==> config.mk <==
export PLATFORM = asap7
export DESIGN_NAME = dfr_output_sequencer
export DESIGN_NICKNAME = d
export VERILOG_FILES = /design/src/rtl/dfr_pkg.sv /design/src/rtl/dfr_output_sequencer.sv
export SDC_FILE = /design/constraint.sdc
export NUM_CORES = 1
export LEC_CHECK = 0
export ABC_AREA = 1
export BUFFER_PORTS_ARGS = -buffer_cell BUFx2_ASAP7_75t_R
export CAP_MARGIN = 20
export CORE_MARGIN = 1.5
export CORE_UTILIZATION = 25
export CORNER = WC
export CTS_CLUSTER_DIAMETER = 30
export DETAILED_ROUTE_END_ITERATION = 8
export HOLD_SLACK_MARGIN = 3.0
export PLACE_DENSITY_LB_ADDON = 0.2
export RECOVER_POWER = 100
export SYNTH_ARGS = -nofsm -noshare
export SYNTH_HDL_FRONTEND = slang
export SYNTH_SLANG_ARGS = --single-unit
==> constraint.sdc <==
# times in ps, capacitances in fF
create_clock -name clk -period 540 [get_ports clk]
set_clock_uncertainty 10 [all_clocks]
set_input_delay 27 -clock clk [delete_from_list [all_inputs] [get_ports clk]]
set_output_delay 27 -clock clk [all_outputs]
set_load 2 [all_outputs]
==> src/rtl/dfr_pkg.sv <==
// Shared types and defaults for the DFR output layer: FSM encoding and bus widths.
package dfr_pkg;

  localparam int unsigned DfrDataWidth = 32;
  localparam int unsigned DfrAddrWidth = 8;

  typedef enum logic [2:0] {
    StIdle,
    StClear,
    StFetch,
    StLoad,
    StIssue,
    StWaitHi,
    StWaitLo,
    StFinish
  } dfr_state_e;

endpackage

==> src/rtl/dfr_output_sequencer.sv <==
// Walks N (state, weight) pairs out of two sync-read RAMs into an external MAC and latches
// the accumulated dot product.
module dfr_output_sequencer
  import dfr_pkg::*;
#(
  parameter int unsigned DATA_WIDTH = DfrDataWidth,
  parameter int unsigned ADDR_WIDTH = DfrAddrWidth
) (
  input  logic                  clk,
  input  logic                  rst,
  input  logic                  start,
  input  logic [ADDR_WIDTH-1:0] num_elems,
  output logic [ADDR_WIDTH-1:0] state_addr,
  input  logic [DATA_WIDTH-1:0] state_data,
  output logic [ADDR_WIDTH-1:0] weight_addr,
  input  logic [DATA_WIDTH-1:0] weight_data,
  output logic                  mac_rst,
  output logic [DATA_WIDTH-1:0] mac_a,
  output logic [DATA_WIDTH-1:0] mac_b,
  output logic                  mac_start,
  input  logic                  mac_busy,
  input  logic [DATA_WIDTH-1:0] mac_dout,
  output logic [DATA_WIDTH-1:0] result,
  output logic                  busy,
  output logic                  done
);

  dfr_state_e            state_q, state_d;
  logic [ADDR_WIDTH-1:0] len_q, len_d;
  logic [ADDR_WIDTH-1:0] idx_q, idx_d;
  logic [ADDR_WIDTH-1:0] idx_inc;
  logic [DATA_WIDTH-1:0] mac_a_q, mac_a_d;
  logic [DATA_WIDTH-1:0] mac_b_q, mac_b_d;
  logic [DATA_WIDTH-1:0] result_q, result_d;

  assign idx_inc = idx_q + ADDR_WIDTH'(1);

  always_ff @(posedge clk) begin
    if (rst) begin
      state_q  <= StIdle;
      len_q    <= '0;
      idx_q    <= '0;
      mac_a_q  <= '0;
      mac_b_q  <= '0;
      result_q <= '0;
    end else begin
      state_q  <= state_d;
      len_q    <= len_d;
      idx_q    <= idx_d;
      mac_a_q  <= mac_a_d;
      mac_b_q  <= mac_b_d;
      result_q <= result_d;
    end
  end

  // Result is captured on entry to StFinish so it is already valid while done is high.
  always_comb begin
    state_d  = state_q;
    len_d    = len_q;
    idx_d    = idx_q;
    mac_a_d  = mac_a_q;
    mac_b_d  = mac_b_q;
    result_d = result_q;
    unique case (state_q)
      StIdle: begin
        if (start) begin
          len_d   = num_elems;
          idx_d   = '0;
          state_d = StClear;
        end
      end
      StClear: begin
        if (len_q == '0) begin
          // The MAC is being cleared this very cycle, so its output is not yet zero.
          result_d = '0;
          state_d  = StFinish;
        end else begin
          state_d = StFetch;
        end
      end
      StFetch: state_d = StLoad;
      StLoad: begin
        mac_a_d = state_data;
        mac_b_d = weight_data;
        state_d = StIssue;
      end
      StIssue: state_d = StWaitHi;
      StWaitHi: begin
        if (mac_busy) state_d = StWaitLo;
      end
      StWaitLo: begin
        if (!mac_busy) begin
          idx_d = idx_inc;
          if (idx_inc == len_q) begin
            result_d = mac_dout;
            state_d  = StFinish;
          end else begin
            state_d = StFetch;
          end
        end
      end
      StFinish: state_d = StIdle;
      default:  state_d = StIdle;
    endcase
  end

  always_comb begin
    busy        = (state_q != StIdle);
    done        = (state_q == StFinish);
    mac_rst     = (state_q == StClear);
    mac_start   = (state_q == StIssue);
    state_addr  = idx_q;
    weight_addr = idx_q;
    mac_a       = mac_a_q;
    mac_b       = mac_b_q;
    result      = result_q;
  end

endmodule
Word level (Yosys, flattened, before mapping)

Cells that the tools add are included.

Register bits after elaboration: 115
Input port bits: 108
Output and inout bits: 116
Word-level logic and storage cells: 42

Add/subtract/negate cells: 1
Eq/ne operators: 13
Multiplexer cells: 13
Reductions and logical operators: 9

Operator list:

| kind                                                            | number |
|---|---|
| 32-bit two-way mux                                              | 3 |
| 32-bit one-hot mux with 2 select lines                          | 1 |
| 3-bit one-hot mux with 8 select lines                           | 1 |
| 8-bit two-way mux                                               | 2 |
| 8-bit one-hot mux with 2 select lines                           | 1 |
| 3-bit two-way mux                                               | 5 |
| 3-bit == test, second input constant                            | 4 |
| 8-bit by 1-bit adder with 8-bit output, second input constant   | 1 |
| 8-bit == test                                                   | 1 |
| 8-bit logical NOT                                               | 1 |
| 2-bit != test, second input constant                            | 4 |
| 3-bit by 2-bit == test with 1-bit output, second input constant | 2 |
| 3-bit AND reduction                                             | 2 |
| 4-bit AND reduction                                             | 1 |
| 2-bit nonzero test                                              | 2 |
| 3-bit by 1-bit == test with 1-bit output, second input constant | 1 |
| 3-bit logical NOT                                               | 1 |
| 3-bit nonzero test                                              | 1 |
| 2-bit by 1-bit != test with 1-bit output, second input constant | 1 |
| 2-bit AND reduction                                             | 1 |

Logic depth before layout (Yosys ltp)

Depth in word-level cells: 5
Depth in mapped cells: 13
Depth with buffers taken out: 11

Least setup slack after synthesis

OpenSTA, ideal clock, no wires.

Kind: flip-flop to flip-flop
Start: register idx_q[2], in the netlist state_addr[2]
End: register result_q[10], in the netlist result[10]
Setup time: 29.9 ps
Arrival: 473.7 ps
Required time: 500.1 ps
Slack: 26.4 ps
Stages on the path, launching flop included: 12
Clock period less this slack: 513.6 ps
Path through: DFFHQNx1 -> NOR2x2 -> NAND3x2 -> NOR2x2 -> NOR2x1 -> OAI21x1 -> NAND2x1 -> NAND3x1 -> AOI21x1 -> BUFx6f -> NAND2x2 -> AOI21x1

Longest elaborated chain between the ends: 4

Ends and longest elaborated chain:

| what                                   | RTL line                   | source |
|---|---|---|
| from (decl)                            | dfr_output_sequencer.sv:30 | `logic [ADDR_WIDTH-1:0] idx_q, idx_d;` |
| from (signal assigned)                 | dfr_output_sequencer.sv:49 | `idx_q <= idx_d;` |
| 8-bit by 1-bit adder with 8-bit output | dfr_output_sequencer.sv:36 | `assign idx_inc = idx_q + ADDR_WIDTH'(1);` |
| 8-bit == test                          | dfr_output_sequencer.sv:94 | `if (idx_inc == len_q) begin` |
| 2-bit != test (no line)                | --                         |  |
| 4-bit AND reduction (no line)          | --                         |  |
| to (signal assigned)                   | dfr_output_sequencer.sv:52 | `result_q <= result_d;` |
| to (decl)                              | dfr_output_sequencer.sv:34 | `logic [DATA_WIDTH-1:0] result_q, result_d;` |

Every way passes these cells.
A chain may end at the register's enable or synchronous reset.

Final worst setup path

Start: register idx_q[1], in the netlist state_addr[1]
End: register result_q[25], in the netlist result[25]

The elaborated chain is that of the path after synthesis.

==> flow_summary.json <==
{
  "rows": 69,
  "synth.top_cells.by_count": "BUFx2 (128), INVx1 (121), DFFHQNx1 (115)",
  "drc": 0,
  "peakVddDrop_uv": 1789,
  "avgViaCountPerCell": 6.083,
  "internal-power_mw": 0.5140,
  "cts.sinks": 115,
  "grt_pass1_wl_mm": 3.940,
  "die_area_um2": 484.4,
  "start_kind": "flip-flop",
  "synth.area.top_cells": "DFFHQNx1 (37%), BUFx2 (10%), OA211x2 (9.3%)",
  "gp_congestion": 0.5512,
  "r2r-start": "state_addr[1]",
  "fin_crit_ps": 517.5,
  "worst_pin_slew_ps": 222.8,
  "syn-cell-area_um2": 90.34,
  "final_util_pct": 35.47,
  "clkTransAtPathRegs_ps": 21,
  "numCtsBuffers": 17,
  "io_pins": 224,
  "clk_latency_ps": 126,
  "rsz0062_at_grt": "false",
  "area_growth_pct": 38.65,
  "power.share.switching_pct": 33.12,
  "criticalPathCategory": "reg -> reg",
  "layout-drive-gt1-share_pct": 59.19,
  "grt_overflow": 0,
  "status": "complete, no violations",
  "first_iter_violations": 139,
  "worstPathMaxFanout": 14,
  "die_h_um": 22.01,
  "period_share_pct": 95.83,
  "netlist.area_leader.share_pct": 37.12,
  "port_buffers": 223,
  "maxCapViolations": 0,
  "wl_m3_mm": 1.068,
  "wl_per_cell_um": 2.036,
  "finalPower_mw": 0.7712,
  "yosysSeqAreaShare_pct": 37.12,
  "hold_viol": 0,
  "setup_tns_ps": 0,
  "n_antenna_cell": 0,
  "synth_fp_nets": 858,
  "slew_violations": 0,
  "p_leak_nw": 1723,
  "netlist_instances": 750,
  "synth_seq_cells": 115,
  "final_antenna_net_count": 0,
  "hp-class": "in -> reg",
  "num_vias": 7725,
  "max_freq_ghz": 1.932,
  "pwr-share-clk_pct": 30.4,
  "setup_violations": 0,
  "htreeDepth": 4,
  "wl_mm": 2.586,
  "yosysTopAreaCell": "DFFHQNx1",
  "maxSlewHeadroom_pct": 30.39,
  "grt_max_degree": 67,
  "cp-startpoint": "state_addr[1]",
  "fin_nets": 1228,
  "critPathArrivalTime_ps": 601,
  "syn_avg_cell_area_um2": 0.1205,
  "seqPwrFrac_pct": 34.6,
  "synth_cell_type_count": 27,
  "synth_most_common_cell": "BUFx2",
  "hp-start": "mac_dout[5]",
  "initial_core_util_pct": 25.58,
  "cts_root_buffer": "BUFx4",
  "p_per_area_mw_per_mm2": 6157,
  "fillers": 1718,
  "critPathCaptureType": "flip-flop",
  "fp.coreArea_um2": 353.1,
  "yosysWarningCount": 1,
  "p_comb_share_pct": 35.0,
  "hpwl_mm": 1.794,
  "yosys_most_used_dff": "DFFHQNx1",
  "cts_tree": "built",
  "m2Wirelength_mm": 1.104,
  "highest_layer": "M5",
  "grtUsageTotal_pct": 6.423,
  "drt_first_pass_iters": 4,
  "fp.dieW_um": 22.01,
  "postSynth.asyncResetShare_pct": 0,
  "wl_m4_um": 305,
  "clock_path_buffers": 2,
  "required_ps": 624,
  "switchingPower_mw": 0.2555,
  "grt_pass1_vias": 7414,
  "post-cts-setup-buffers": 0
}
## timing repair
item / 4_1_cts / 5_1_grt
gates resized for setup: 0 / 5
endpoints found under the hold margin: 115 / 30
hold buffers: 207 / 32
setup endpoints to repair: 0 / 32
## power groups by stage
stage                     Clock [mW]  Sequential (mW)  Combinational [mW]
final                          0.234            0.267               0.270
after CTS                      0.238            0.267               0.272
after floorplan                    0            0.270               0.215
after global placement             0            0.274               0.249
after global routing           0.246            0.268               0.286
after detailed placement           0            0.274               0.247
## registers in the layout (all words and copies together) (netlist names)
register    count
len_q           8
mac_a          32
state_q         3
mac_b          32
state_addr      8
result         32
## metrics by stage
stage	setup WS [ps]	hold slack, ps	cell area [um2]	std cells
finish	22.51	11.08	125.3	1270
global route	0.1955	3.018	125.3	1270
CTS	11.45	-36.99	123.1	1238
detailed placement	17.26	73.21	102.7	1000
global placement	18.95	73.02	102.7	1000
floorplan	26.41	34.73	90.34	750
## layout by cell type, fill, tap and decap left out, types with 3 or more instances in the layout
cell type / n
NAND2x1: 40
OA21x2: 3
NOR2x1: 16
NOR2x2: 6
BUFx5: 4
BUFx2: 475
NAND3x1: 5
BUFx10: 20
NAND2x2: 12
AND2x2: 45
OAI21x1: 41
AO21x1: 5
OA211x2: 72
XOR2x2: 5
BUFx4f: 3
AOI21x1: 39
INVx1: 120
OR4x1: 65
BUFx3: 6
AO32x1: 3
INVx3: 7
AND3x1: 6
DFFHQNx1: 113
OR3x1: 3
XNOR2x2: 3
## layer usage
layer	vias to the layer above	track usage, %
M5	0	2.185
M6	0	0
M4	114	3.703
M3	419	11.11
M2	4055	14.73
M7	-	0
M1	3137	-
## kinds of logic (layout without fill, tap and decap cells)
kind of cell	Yosys count	count (layout)	share of synthesized area (%)
buf+inv	258	640	17.54
flops	115	115	37.12
simple gates	204	204	22.79
xor+xnor	8	8	1.420
compound gates	165	165	21.13
## worst max-delay path, cell delays in order, from the launching register on
cell and delay, ps:
DFFHQNx1 92, BUFx2 52, NOR3x1 35, XOR2x2 61
XNOR2x2 56, AOI21x1 22, NAND3x1 23, AOI21x1 28
BUFx5 63, NAND2x1 22, AOI21x1 19
## cell type report
class	instances	area [um2]	area share [%]
multi-input cells	377	40.96	32.70
well taps	138	4.024	3.213
flip-flops and latches	115	33.58	26.81
clock buffers	25	4.841	3.865
repair buffers	487	36.04	28.77
inverters	122	5.380	4.295
clock inverters	6	0.4374	0.3492
## path summary, 6_finish.rpt
check                                  end  slack [ps]  cells after the start
worst max-delay path            result[25]          23                     10
worst min-delay path             result[5]          11                      6
worst max register to register  result[25]          23                     10
worst min register to register  result[19]          82                      3
No activity file was read; power rests on OpenSTA's default activity.
